### config.mk
export PLATFORM = ihp-sg13g2
export DESIGN_NAME = mul_sequencer
export DESIGN_NICKNAME = d
export VERILOG_FILES = /design/src/rtl/pipeline_pkg.sv /design/src/rtl/mul_shift_add_dp.sv /design/src/rtl/mul_sequencer.sv
export SDC_FILE = /design/constraint.sdc
export NUM_CORES = 1
export LEC_CHECK = 0
export BUFFER_PORTS_ARGS = -buffer_cell sg13g2_buf_2
export CAP_MARGIN = 20
export CORE_MARGIN = 25
export CORE_UTILIZATION = 45
export CTS_CLUSTER_DIAMETER = 100
export DETAILED_ROUTE_END_ITERATION = 7
export PLACE_DENSITY = 0.76
export RECOVER_POWER = 100
export SYNTH_ARGS = -nofsm -noshare
export SYNTH_HDL_FRONTEND = slang
export SYNTH_HIERARCHICAL = 1
export SYNTH_SLANG_ARGS = --single-unit
### constraint.sdc
create_clock -name clock -period 4.08 [get_ports clock]
set_input_delay 0 -clock clock [delete_from_list [all_inputs] [get_ports clock]]
set_output_delay 0 -clock clock [all_outputs]
set_load 0.01 [all_outputs]
### src/rtl/pipeline_pkg.sv
// Shared pipeline definitions: multiply sequencer state encoding and default operand width.
package pipeline_pkg;

    localparam int unsigned MUL_WIDTH = 32;

    typedef enum logic [1:0] {
        IDLE = 2'd0,
        BUSY = 2'd1,
        DONE = 2'd2
    } mul_state_t;

    // Step counter must reach WIDTH-1, with one spare bit of headroom.
    function automatic int unsigned mul_cnt_width(input int unsigned width);
        return $clog2(width) + 1;
    endfunction

endpackage

### src/rtl/mul_shift_add_dp.sv
// Iterative shift-add multiplier datapath: one multiplier bit per step, low WIDTH product bits.
module mul_shift_add_dp
    import pipeline_pkg::*;
#(
    parameter int unsigned WIDTH = MUL_WIDTH
) (
    input  logic             clock,
    input  logic             reset,
    input  logic             load,
    input  logic             step,
    input  logic [WIDTH-1:0] op_a,
    input  logic [WIDTH-1:0] op_b,
    output logic [WIDTH-1:0] acc,
    output logic             last,
    output logic             mplier_zero
);

    localparam int unsigned CNT_W = mul_cnt_width(WIDTH);

    logic [WIDTH-1:0] acc_q, acc_d;
    logic [WIDTH-1:0] mcand_q, mcand_d;
    logic [WIDTH-1:0] mplier_q, mplier_d;
    logic [CNT_W-1:0] cnt_q, cnt_d;

    always_comb begin
        acc_d    = acc_q;
        mcand_d  = mcand_q;
        mplier_d = mplier_q;
        cnt_d    = cnt_q;
        if (load) begin
            acc_d    = '0;
            mcand_d  = op_a;
            mplier_d = op_b;
            cnt_d    = '0;
        end else if (step) begin
            if (mplier_q[0]) begin
                acc_d = acc_q + mcand_q;
            end
            mcand_d  = mcand_q << 1;
            mplier_d = mplier_q >> 1;
            cnt_d    = cnt_q + CNT_W'(1);
        end
    end

    always_ff @(posedge clock) begin
        if (reset) begin
            acc_q    <= '0;
            mcand_q  <= '0;
            mplier_q <= '0;
            cnt_q    <= '0;
        end else begin
            acc_q    <= acc_d;
            mcand_q  <= mcand_d;
            mplier_q <= mplier_d;
            cnt_q    <= cnt_d;
        end
    end

    assign acc  = acc_q;
    assign last = (cnt_q == CNT_W'(WIDTH - 1));
    // Looks at the multiplier as it will be after this step's shift.
    assign mplier_zero = (mplier_q[WIDTH-1:1] == '0);

endmodule

### src/rtl/mul_sequencer.sv
// Execute-stage MUL sequencer: schedules the shift-add datapath and stalls the pipe until DONE.
module mul_sequencer
    import pipeline_pkg::*;
#(
    parameter int unsigned WIDTH      = MUL_WIDTH,
    parameter bit          EARLY_EXIT = 1'b1
) (
    input  logic             clock,
    input  logic             reset,
    input  logic             x_valid_mul,
    input  logic [WIDTH-1:0] x_op_a,
    input  logic [WIDTH-1:0] x_op_b,
    input  logic             x_advance,
    input  logic             x_flush,
    output logic             x_alu_ready,
    output logic [WIDTH-1:0] mul_result,
    output logic             mul_busy
);

    mul_state_t state_q, state_d;

    logic dp_load;
    logic dp_step;
    logic dp_last;
    logic dp_mplier_zero;

    always_comb begin
        state_d = state_q;
        dp_load = 1'b0;
        dp_step = 1'b0;
        if (x_flush) begin
            state_d = IDLE;
        end else begin
            unique case (state_q)
                IDLE: begin
                    if (x_valid_mul) begin
                        dp_load = 1'b1;
                        // A zero multiplier needs no steps; acc is cleared by the load.
                        state_d = (EARLY_EXIT && (x_op_b == '0)) ? DONE : BUSY;
                    end
                end
                BUSY: begin
                    dp_step = 1'b1;
                    if (dp_last || (EARLY_EXIT && dp_mplier_zero)) begin
                        state_d = DONE;
                    end
                end
                DONE: begin
                    if (x_advance) begin
                        state_d = IDLE;
                    end
                end
                default: state_d = IDLE;
            endcase
        end
    end

    always_ff @(posedge clock) begin
        if (reset) begin
            state_q <= IDLE;
        end else begin
            state_q <= state_d;
        end
    end

    mul_shift_add_dp #(
        .WIDTH(WIDTH)
    ) u_dp (
        .clock      (clock),
        .reset      (reset),
        .load       (dp_load),
        .step       (dp_step),
        .op_a       (x_op_a),
        .op_b       (x_op_b),
        .acc        (mul_result),
        .last       (dp_last),
        .mplier_zero(dp_mplier_zero)
    );

    assign x_alu_ready = ~x_valid_mul | (state_q == DONE);
    assign mul_busy    = (state_q == BUSY);

endmodule

# Yosys cells after proc, flatten, opt, wreduce, memory -nomap -nowiden
# Index checks and enable logic that the tools add are counted.
[totals]
regBits = 104
latchBits = 0
ramBits = 0
romBits = 0
inputBits = 69
output_inout_bits = 34
wordCells = 38
mem_count = 0
[classes]
add_sub_neg = 2
multipliers = 0
div = 0
order_cmp = 0
eq_ne = 6
n_shift = 0
n_mux = 14
bitwise = 2
n_reduce_logical = 9
[op_table]
columns = ["cell", "count"]
rows = [
  ["32-bit two-way mux", 4],
  ["32-bit adder", 1],
  ["32-bit zero test", 1],
  ["31-bit zero test", 1],
  ["2-bit two-way mux", 4],
  ["6-bit by 1-bit adder with 6-bit output (second input constant)", 1],
  ["6-bit by 5-bit equality test with 1-bit output (second input constant)", 1],
  ["2-bit case mux with 3 select lines", 1],
  ["1-bit two-way mux", 5],
  ["2-bit inequality test (second input constant)", 2],
  ["2-bit OR reduction", 2],
  ["3-bit AND reduction", 1],
  ["2-bit by 1-bit equality test with 1-bit output (second input constant)", 1],
  ["2-bit equality test (second input constant)", 1],
  ["2-bit zero test", 1],
  ["2-bit by 1-bit inequality test with 1-bit output (second input constant)", 1],
  ["2-bit AND reduction", 1],
  ["2-bit nonzero test", 1],
  ["1-bit logical OR", 1],
  ["1-bit inverter", 1],
  ["1-bit bitwise OR", 1],
]

# Depth between registers and ports, before layout
# Gate-level depths: netlist (run 1).
[logic_depth]
depth_word = 5
ltp_mapped = 13
mapped_depth_nobuf = 11

# Hierarchy
# The synthesis (run 1) kept the hierarchy.
[modules_own_cells]
columns = ["mod", "instances", "cells_per_inst", "area_each_um2", "seq_area_each_um2"]
rows = [
  ["mul_shift_add_dp", 1, 997, 13384.4, 4996.9],
  ["mul_sequencer", 1, 34, 466.3, 98.0],
]

# Worst setup path after synthesis (run 1)
# OpenSTA, ideal clock, no wires.
[synth_timing]
path_type = "register to register"
startpoint = "reg u_dp.acc_q[17] (netlist: u_dp/acc[17])"
endpoint = "reg u_dp.acc_q[29] (netlist: u_dp/acc[29])"
setup_time_ps = 124
t_arrival_ps = 1798
required_ps = 3956
setup_slack_ps = 2158
stages_incl_launch_ff = 13
path_buffers = 1
period_less_slack_ps = 1922
cell_sequence = "dfrbpq_1 buf_8 and2_2 nor4_2 nand4_1 or4_1 nor4_2 o21ai_1 a221oi_1 or3_1 and3_1 xnor2_1 nor2_1"
[synth_between]
elab_chain_len = 1
[synth_rtl]
columns = ["element", "line_no", "text"]
rows = [
  ["start, declared", "mul_shift_add_dp.sv:20", "logic [WIDTH-1:0] acc_q, acc_d;"],
  ["start signal, assigned", "mul_shift_add_dp.sv:47", "acc_q <= '0;"],
  ["start signal, assigned", "mul_shift_add_dp.sv:52", "acc_q <= acc_d;"],
  ["32-bit adder", "mul_shift_add_dp.sv:37", "acc_d = acc_q + mcand_q;"],
]
# No other way between the ends.
# A chain may end at the register's enable or synchronous reset.

# Final worst setup path (run 1)
[layout_timing]
startpoint = "reg u_dp.mcand_q[17]"
endpoint = "reg u_dp.acc_q[29] (netlist: u_dp/acc[29])"
[layout_between]
elab_chain_len = 1
[layout_rtl]
columns = ["element", "line_no", "text"]
rows = [
  ["start, declared", "mul_shift_add_dp.sv:21", "logic [WIDTH-1:0] mcand_q, mcand_d;"],
  ["start signal, assigned", "mul_shift_add_dp.sv:53", "mcand_q <= mcand_d;"],
  ["32-bit adder", "mul_shift_add_dp.sv:37", ""],
]
# No other way between the ends.

==> results of run 1 <==
-- cells in the mapped netlist, drive strengths merged (11+ instances only) --
cell type / n
xor2: 20
buf: 99
nor2: 164
nand2b: 66
a22oi: 12
dfrbpq: 104
nand2: 99
and2: 17
xnor2: 41
nand4: 12
or3: 13
nor3: 42
a21o: 12
inv: 30
nand3: 21
a221oi: 14
nor4: 26
nand3b: 11
or2: 13
a21oi: 157
o21ai: 43
-- flip-flops by register name (all words and copies together) (netlist names) --
name,flops
u_dp/mcand_q,32
u_dp/acc,32
u_dp/cnt_q,6
u_dp/mplier_q,32
state_q,2
-- layer usage --
layer | up-vias | global-route usage (%)
Metal1 | 3990 | -
Metal2 | 3350 | 20.89
Metal3 | 197 | 11.28
Metal4 | 0 | 0.3517
Metal5 | - | 0
-- per-stage QoR --
step,total power [mW],hold WS [ps]
after CTS,2.603,14.00
after global placement,1.651,187.5
after global routing,2.677,11.46
final,2.584,32.12
after floorplan,1.598,49.86
after detailed placement,1.656,189.6
-- cell families (layout without fill, tap and decap cells) --
kind of cell           after synthesis  after routing  share of synthesized area (%)
other                                2            104                         0.1048
XOR/XNOR                            61             61                          6.393
multiplexers                         1              1                         0.1310
AND/OR/NAND/NOR                    496            496                          31.48
buffers and inverters              129            299                          8.502
AO/OA/AOI/OAI                      238            238                          16.61
flip-flops                         104            104                          36.78
-- where the power goes --
part           switching, mW  internal (mW)  total, mW
logic                  0.121          0.110      0.231
clock network          0.305          0.593      0.899
registers             0.0279           1.43       1.45
total                  0.454           2.13       2.58
-- layout make-up --
type	instances	area share [%]
inverter	30	0.9701
timing repair buffer	244	14.85
multi-input combinational	796	44.71
tie	104	4.484
clock buffer	17	4.452
sequential	104	30.27
clock inverter	8	0.2587
-- worst max-delay path: stages, from the launching register on --
cell	delay [ps]
dfrbpq_1	260
and2_1	140
nor4_1	170
nand4_1	220
or4_1	250
nor4_1	600
o21ai_1	240
a221oi_1	230
or3_1	160
and3_1	140
xnor2_1	90
nor2_1	40
-- timing repair --
item	4_1_cts	5_1_grt
gates resized for setup	0	0
endpoints found under the hold margin	66	0
hold buffers	67	0
-- layout by cell type (no fill, tap or decap), types with 42 or more instances in the layout --
master / n
a21oi_1: 157
tiehi: 104
nand2b_1: 66
dlygate4sd3_1: 67
nor3_1: 42
o21ai_1: 43
nor2_1: 161
nand2_1: 99
buf_1: 110
buf_2: 67
dfrbpq_1: 104
-- worst max-delay path by stage --
| stage | from | end | slack (ps) |
|---|---|---|---|
| after floorplan | u_dp/acc[17] | u_dp/acc[29] | 2160 |
| after global placement | u_dp/mcand_q[17] | u_dp/acc[29] | 1820 |
| after detailed placement | u_dp/mcand_q[17] | u_dp/acc[29] | 1760 |
| after CTS | u_dp/mcand_q[17] | u_dp/acc[29] | 1730 |
| after global routing | u_dp/mcand_q[17] | u_dp/acc[29] | 1060 |
| final | u_dp/mcand_q[17] | u_dp/acc[29] | 1400 |
==> run_results.csv, run 1 <==
group,metric,value,unit
clocking,cts_sinks,104,
route,dr.pass1.iters,5,
route,ant_nets,0,
logic_synthesis,yosys_register_bits,104,
logic_synthesis,yosysTopAreaCell,"dfrbpq_1",
worst_setup_path,r2r_end,"u_dp/acc[29]",
timing,fin_skew,23.10,ps
timing,layout_min_cycle_time,2684,ps
logic_synthesis,synth_flop_cell,"dfrbpq_1",
hold_path,min_delay_path_depth,4,
timing,drv_fanout,1,
final_layout,fillers,1750,
die,rows,46,
logic_synthesis,seq_area_frac_synth,36.78,%
final_layout,instances_no_fill,1303,
worst_setup_path,worstSetupPathType,"flop to flop",
timing,relSlewSlack,69.12,%
global_routing,grt_pass1_vias,7331,
placement,portBuffers,102,
worst_setup_path,cp_data_required_time,4250,ps
worst_setup_path,end_kind,"flop",
run_status,status,"complete, but fails checks",
global_routing,antenna_found_initial,0,
worst_setup_path,startpoint_type,"flop",
route,highest_layer,"Metal4",
die,die_w,225.4,um
placement,pre_cts_slack,1760,ps
timing,period_share,65.79,%
final_layout,seqCellArea,5095,um^2
global_routing,grt_pass1_wl,47250,um
timing,worst_slew_pin_slew,774.3,ps
final_layout,diodes,0,
final_layout,utilization,55.40,%
timing,slew_violations,0,
timing,setup_tns,0,ps
logic_synthesis,synth_area_leaders,"dfrbpq_1 (37%), a21oi_1 (10%), nor2_1 (8.4%)",
worst_setup_path,ff2ff_path_depth,11,
timing,layout_setup_ws,1396,ps
global_routing,grt_use_total,7.857,%
die,core_area,30380,um^2
final_layout,nets,1366,
run,drv_cap,0,
route,routed_wirelength,29730,um
clocking,htree_levels,4,
hold_path,hp-start,"x_valid_mul",
worst_setup_path,r2r_slack,1400,ps
logic_synthesis,synth_cells,1031,
logic_synthesis,syn_avg_cell_area,13.43,um^2
logic_synthesis,yosysWarnings,4,
clocking,cts_tree,"built",
route,viasPerCell,5.784,
route,wl_metal4,1174,um
route,metal3WireLength,12030,um
global_routing,grt_max_degree,17,
die,fp.dieH,225.4,um
timing,rsz0062_at_grt,"no",
placement,dpl-instance-area,15050,um^2
die,ioPinCount,103,
placement,gp_congestion,0.5147,
clocking,cts_setup_buffers,0,
final_layout,area_growth,21.52,%
worst_setup_path,rr_startpoint,"u_dp/mcand_q[17]",
clocking,clk_path_buf_depth,2,
clocking,cts_made_buffers,17,
final_layout,final_cell_area,16830,um^2
clocking,clkSlewWorstSetupHoldPaths,30,ps
worst_setup_path,crit_arrival,2860,ps
run_status,violations,"fanout limit",
timing,setup_viol,0,
hold_path,whs_endpoint,"state_q[1]",
clocking,ctsRootBufferMaster,"buf_8",
final_layout,drive_gt1_share,7.598,%
global_routing,grt_overflow,0,
logic_synthesis,synth_top_area_share,36.78,%
die,die-area,50830,um^2
worst_setup_path,worstPathMaxFanout,8,
die,tap_cells,0,
hold_path,hp-class,"primary input to flop",
route,drc,0,
route,num_vias,7537,
power,ir_drop,2.422,mV
power,p_per_area,153.5,nW/um^2
logic_synthesis,ys_types,37,
power,power_leakage,924.4,nW
timing,fmax,372.5,MHz
final_layout,multi_input_area,7526,um^2
route,wl_metal2,16530,um
placement,place_inst,1211,
route,drt_iter0_markers,393,
route,wl_per_cell,22.82,um
logic_synthesis,syn_area,13850,um^2
timing,finalHoldViolCount,0,
clocking,clock_latency,310,ps
placement,hpwl,22620,um
die,start_util,45.59,%
No activity file was read; power rests on OpenSTA's default activity.
==> inputs of run 2 (changes only) <==
- clock period: 4.08 -> 2.58 ns (I/O delays scaled with it)
==> run 2 against run 1 <==
  * The run still ends with fanout limit unresolved
  * Critical path depth unchanged
  * Clock power increased by 59%
  * Hold slack better by 6.9 ps
  * Final cell count increased by 0.38%
  * Routed wire length increased by 1.5%
  * Sequential power rose by 59%
  * Critical path type unchanged
  * Critical endpoint unchanged
  * Largest cell class unchanged
==> run_results.csv, run 2 (synthesized netlist as in run 1, its figures left out) <==
group,metric,value,unit
run_status,status,"complete, but fails checks",
run_status,violations,"fanout limit",
route,wl_metal4,1627,um
placement,portBuffers,102,
timing,slew_violations,0,
global_routing,grt_overflow,0,
worst_setup_path,crit_arrival,2470,ps
timing,rsz0062_at_grt,"no",
die,ioPinCount,103,
route,drc,0,
final_layout,diodes,0,
clocking,hold_buffers,67,
worst_setup_path,cpMaxStageDelayCell,"dfrbpq_1",
timing,relSlewSlack,84.06,%
power,intPower,3.368,mW
timing,setup_viol,0,
clocking,cts_sinks,104,
clocking,ctsRootBufferMaster,"buf_8",
timing,setup_tns,0,ps
power,p_sw_share,17.79,%
placement,dpl-instance-area,15080,um^2
worst_setup_path,critPathLaunch,"u_dp/mcand_q[19]",
timing,fin_skew,8.065,ps
timing,fmax,436.1,MHz
die,start_util,45.59,%
worst_setup_path,worstPathCellList,"nor2_1, nor4_1, nand4_1, or4_1, nor4_2, o21ai_1, a221oi_1, or3_1, and3_1, xnor2_1, nor2_1",
clocking,clock_latency,300,ps
worst_setup_path,startpoint_type,"flop",
power,total_power,4.097,mW
global_routing,grt_use_total,7.955,%
route,drt_iter0_markers,592,
placement,hpwl,22710,um
timing,finalHoldViolCount,0,
global_routing,grt_pass1_wl,47630,um
global_routing,antenna_found_initial,0,
route,viasPerCell,5.844,
clocking,cts_made_buffers,17,
timing,layout_min_cycle_time,2293,ps
die,die-area,50830,um^2
final_layout,final_common_cell,"nor2_1",
global_routing,grt_pass1_vias,7393,
worst_setup_path,rr_startpoint,"u_dp/mcand_q[19]",
die,tap_cells,0,
die,core_area,30380,um^2
worst_setup_path,slowest_delay,250,ps
worst_setup_path,end_kind,"flop",
route,routed_wirelength,30180,um
final_layout,area_growth,21.88,%
worst_setup_path,cp_data_required_time,2760,ps
final_layout,mostFrequentLayoutCells,"nor2_1 (161), a21oi_1 (157), buf_1 (115)",
worst_setup_path,path_common_cell,"nor2_1",
die,fp.dieH,225.4,um
final_layout,instances_no_fill,1308,
global_routing,grt_max_degree,17,
power,p_per_area,242.7,nW/um^2
placement,place_inst,1216,
route,metal3WireLength,12200,um
placement,gp_congestion,0.5143,
final_layout,final_cell_area,16880,um^2
route,dr.pass1.iters,5,
power,seq_power_share,56.1,%
hold_path,hp-start,"x_advance",
die,die_w,225.4,um
clocking,cts_tree,"built",
final_layout,drive_gt1_share,7.722,%
power,pwr-share-comb,9.0,%
clocking,clkSlewWorstSetupHoldPaths,30,ps
clocking,htree_levels,4,
route,ant_nets,0,
final_layout,nets,1371,
timing,worst_slew_pin_slew,399.6,ps
timing,drv_fanout,1,
power,ir_drop,4.784,mV
route,wl_metal2,16340,um
timing,period_share,88.88,%
hold_path,hp-class,"primary input to flop",
die,rows,46,
power,power_switching,0.7290,mW
worst_setup_path,worstPathMaxFanout,7,
clocking,cts-resized-gates,0,
power,power_leakage,926.3,nW
run,drv_cap,0,
route,highest_layer,"Metal5",
power,clkPwrFrac,34.9,%
route,wl_per_cell,23.08,um
clocking,clk_path_buf_depth,2,
worst_setup_path,worstSetupPathType,"flop to flop",
clocking,cts_setup_buffers,0,
route,num_vias,7644,
timing,whs,39.05,ps
run 2: worst paths after layout:
kind / end / slack [ps] / depth (start not counted)
worst max-delay path: u_dp/acc[29] / 290 / 11
worst min-delay path: state_q[1] / 40 / 5
worst min register to register: u_dp/cnt_q[4] / 330 / 2
worst max register to register: u_dp/acc[29] / 290 / 11
run 2: critical path, delay by kind of cell, from the launching register on:
kind	cells	cell delay, ps
AND/OR/NAND/NOR	8	1380
AO/OA/AOI/OAI	2	450
flip-flops	1	250
XOR/XNOR	1	90
run 2: power by group through the flow:
stage                     Clock (mW)  Sequential [mW]  Combinational, mW
final                           1.43             2.30              0.368
after global routing            1.52             2.30              0.409
after CTS                       1.47             2.30              0.363
after detailed placement           0             2.32              0.299
after global placement             0             2.32              0.296
after floorplan                    0             2.29              0.233
run 2: area by class of cell:
type	instances	area, um^2
fillers	1729	13500
multi-input cells	796	7539
flip-flops and latches	104	5095
repair buffers	249	2537
tie cells	104	754.8
clock buffers	17	749.3
inverters	30	163.3
clock inverters	8	43.55
run 2: per-layer routing:
metal | global-route usage (%) | vias to the layer above
Metal1 | - | 3983
Metal3 | 11.53 | 260
Metal5 | 0 | -
Metal2 | 21.09 | 3397
Metal4 | 0.2831 | 4
run 2: through the flow:
stage / worst slack, ps / utilization [%]
2_1_floorplan: 658.2 / -
5_1_grt: 104.7 / 55.57
4_1_cts: 371.9 / 55.86
3_5_place_dp: 395.3 / 49.65
3_3_place_gp: 482.4 / 49.65
6_report: 286.9 / 55.57
==> inputs of run 3 (changes only) <==
- ABC_AREA: unset -> 1
- CORE_ASPECT_RATIO: unset -> 1.75
- PLACE_DENSITY: 0.76 -> 0.8
- clock period: 2.58 -> 2.1 ns (I/O delays scaled with it)
==> run 3 against run 2 <==
  * The flow finishes with violations (fanout limit, setup timing)
  * Area after synthesis fell by 19%
  * Clock skew fell by 1.1 ps
  * Final cell count is 3.4% lower
  * Largest power group unchanged
  * Die area down 14%
  * Synthesized cell count fell by 23%
  * Global-route usage grew 1.9 points
  * Critical path depth grew 23
  * First-iteration DRC count grew 5.4%
  * Final area is 5.5% lower
  * Core utilization is 10 points higher
==> run_results.csv, run 3 <==
group,metric,value,unit
run_status,status,"complete, but fails checks",
run_status,violations,"fanout limit, setup timing",
clocking,clock_latency,300,ps
logic_synthesis,synth_common_cells,"nand2_1 (149), a21oi_1 (118), dfrbpq_1 (104)",
final_layout,nets,1320,
final_layout,mostFrequentLayoutCells,"buf_1 (233), nand2_1 (144), a21oi_1 (111)",
timing,fin_skew,6.989,ps
route,routed_wirelength,30220,um
worst_setup_path,critPathLaunch,"u_dp/mcand_q[1]",
power,p_per_area,314.1,nW/um^2
global_routing,grt_use_total,9.863,%
logic_synthesis,synth_most_common_cell,"nand2_1",
die,ioPinCount,103,
die,core_area,24200,um^2
worst_setup_path,cpMaxStageDelayCell,"dfrbpq_2",
logic_synthesis,synth_top_area_share,45.66,%
logic_synthesis,yosysTopAreaCell,"dfrbpq_1",
worst_setup_path,startpoint_type,"flop",
route,dr.pass1.iters,5,
route,drt_iter0_markers,624,
timing,layout_setup_ws,-572.2,ps
timing,layout_min_cycle_time,2672,ps
die,fp.dieH,258.3,um
die,tap_cells,0,
worst_setup_path,rr_startpoint,"u_dp/mcand_q[1]",
clocking,clk_path_buf_depth,2,
timing,whs,37.50,ps
global_routing,grt_pass1_wl,48380,um
logic_synthesis,syn_avg_cell_area,14.09,um^2
hold_path,hp-class,"primary input to flop",
final_layout,drive_gt1_share,14.89,%
power,ir_drop,5.036,mV
timing,setup_tns,-4822,ps
logic_synthesis,yosys_register_bits,104,
logic_synthesis,synth_area_leaders,"dfrbpq_1 (46%), nand2_1 (9.7%), a21oi_1 (9.6%)",
logic_synthesis,seq_area_frac_synth,45.66,%
hold_path,hp-start,"x_valid_mul",
worst_setup_path,crit_arrival,2850,ps
placement,portBuffers,102,
global_routing,grt_max_degree,17,
route,viasPerCell,5.603,
die,rows,54,
clocking,cts_sinks,104,
timing,rsz0062_at_grt,"yes",
global_routing,antenna_found_initial,0,
worst_setup_path,cp_data_required_time,2280,ps
route,wl_per_cell,23.93,um
final_layout,final_cell_area,15940,um^2
final_layout,area_growth,42.87,%
timing,finalHoldViolCount,0,
worst_setup_path,end_kind,"flop",
final_layout,diodes,0,
global_routing,grt_overflow,0,
clocking,ctsRootBufferMaster,"buf_8",
worst_setup_path,path_common_cell,"nand2_2",
timing,setup_viol,15,
timing,drv_fanout,1,
placement,dpl-instance-area,13340,um^2
timing,relSlewSlack,81.26,%
worst_setup_path,worstPathMaxFanout,3,
worst_setup_path,slowest_delay,190,ps
logic_synthesis,syn_area,11160,um^2
clocking,cts_tree,"built",
route,drc,0,
placement,gp_congestion,0.5283,
timing,worst_slew_pin_slew,469.9,ps
timing,slew_violations,0,
placement,pre_cts_slack,-324.0,ps
run,drv_cap,0,
clocking,clkSlewWorstSetupHoldPaths,30,ps
die,die_w,169.0,um
power,power_leakage,609.0,nW
final_layout,final_common_cell,"buf_1",
die,start_util,46.12,%
die,die-area,43670,um^2
clocking,htree_levels,4,
placement,hpwl,19660,um
logic_synthesis,synth_flop_cell,"dfrbpq_1",
timing,period_share,127.2,%
worst_setup_path,worstSetupPathType,"flop to flop",
clocking,cts_made_buffers,17,
timing,fmax,374.2,MHz
logic_synthesis,synth_cells,792,
route,num_vias,7076,
global_routing,grt_pass1_vias,7112,
route,ant_nets,0,
logic_synthesis,ys_types,31,
logic_synthesis,yosysWarnings,4,
run 3: final timing paths:
path	depth (start not counted)	to	slack [ps]
max	34	u_dp/acc[30]	-570
min	4	state_q[0]	40
max reg2reg	34	u_dp/acc[30]	-570
min reg2reg	1	u_dp/cnt_q[5]	290
run 3: what timing repair did:
action                                  4_1_cts  5_1_grt
pin swaps                                     2        4
endpoints found under the setup margin        9       20
hold endpoints to repair                     66        0
setup buffers                               136       23
hold buffers                                 67        0
gates resized for setup                       4       22
run 3: layout make-up:
class / count / area [um^2]
fill: 1265 / 8256
multi-input combinational: 583 / 5392
sequential: 104 / 5102
timing repair buffer: 376 / 3500
clock buffer: 23 / 792.9
tie: 104 / 754.8
inverter: 65 / 359.3
clock inverter: 8 / 43.55
run 3: cell families (layout without fill, tap and decap cells):
| family | after synthesis | in the layout | share of synthesized area (%) |
|---|---|---|---|
| other | 2 | 104 | 0.1301 |
| AO/OA/AOI/OAI | 221 | 221 | 19.20 |
| AND/OR/NAND/NOR | 342 | 342 | 26.03 |
| flip-flops | 104 | 104 | 45.66 |
| buffers and inverters | 103 | 472 | 6.374 |
| XOR/XNOR | 20 | 20 | 2.602 |
run 3: critical path, delay by kind of cell, from the launching register on:
family          cells  cell delay (ps)
simple gates       30             1950
flops               1              190
xor+xnor            1              100
buf+inv             1              120
compound gates      2              210
run 3: power by group:
part	switching (mW)	total (mW)	internal [mW]
clock network	0.610	1.79	1.18
registers	0.0371	2.80	2.76
logic	0.221	0.414	0.193
total	0.868	5.01	4.14
run 3: stage by stage:
step                utilization (%)  total power [mW]  cells
CTS                           67.15             5.011   1306
global placement              55.13             3.133   1075
finish                        65.89             5.008   1263
global route                  65.89             5.153   1263
floorplan                         -             3.007    894
detailed placement            55.13             3.140   1075
run 3: layer usage:
metal,wire length (um),part of all wire [%],vias to the layer above,track usage [%]
Metal4,3470,11,4,3.292
Metal5,16,0.053,-,0
Metal3,10790,36,440,11.96
Metal2,15950,53,3069,26.32
Metal1,-,-,3563,-
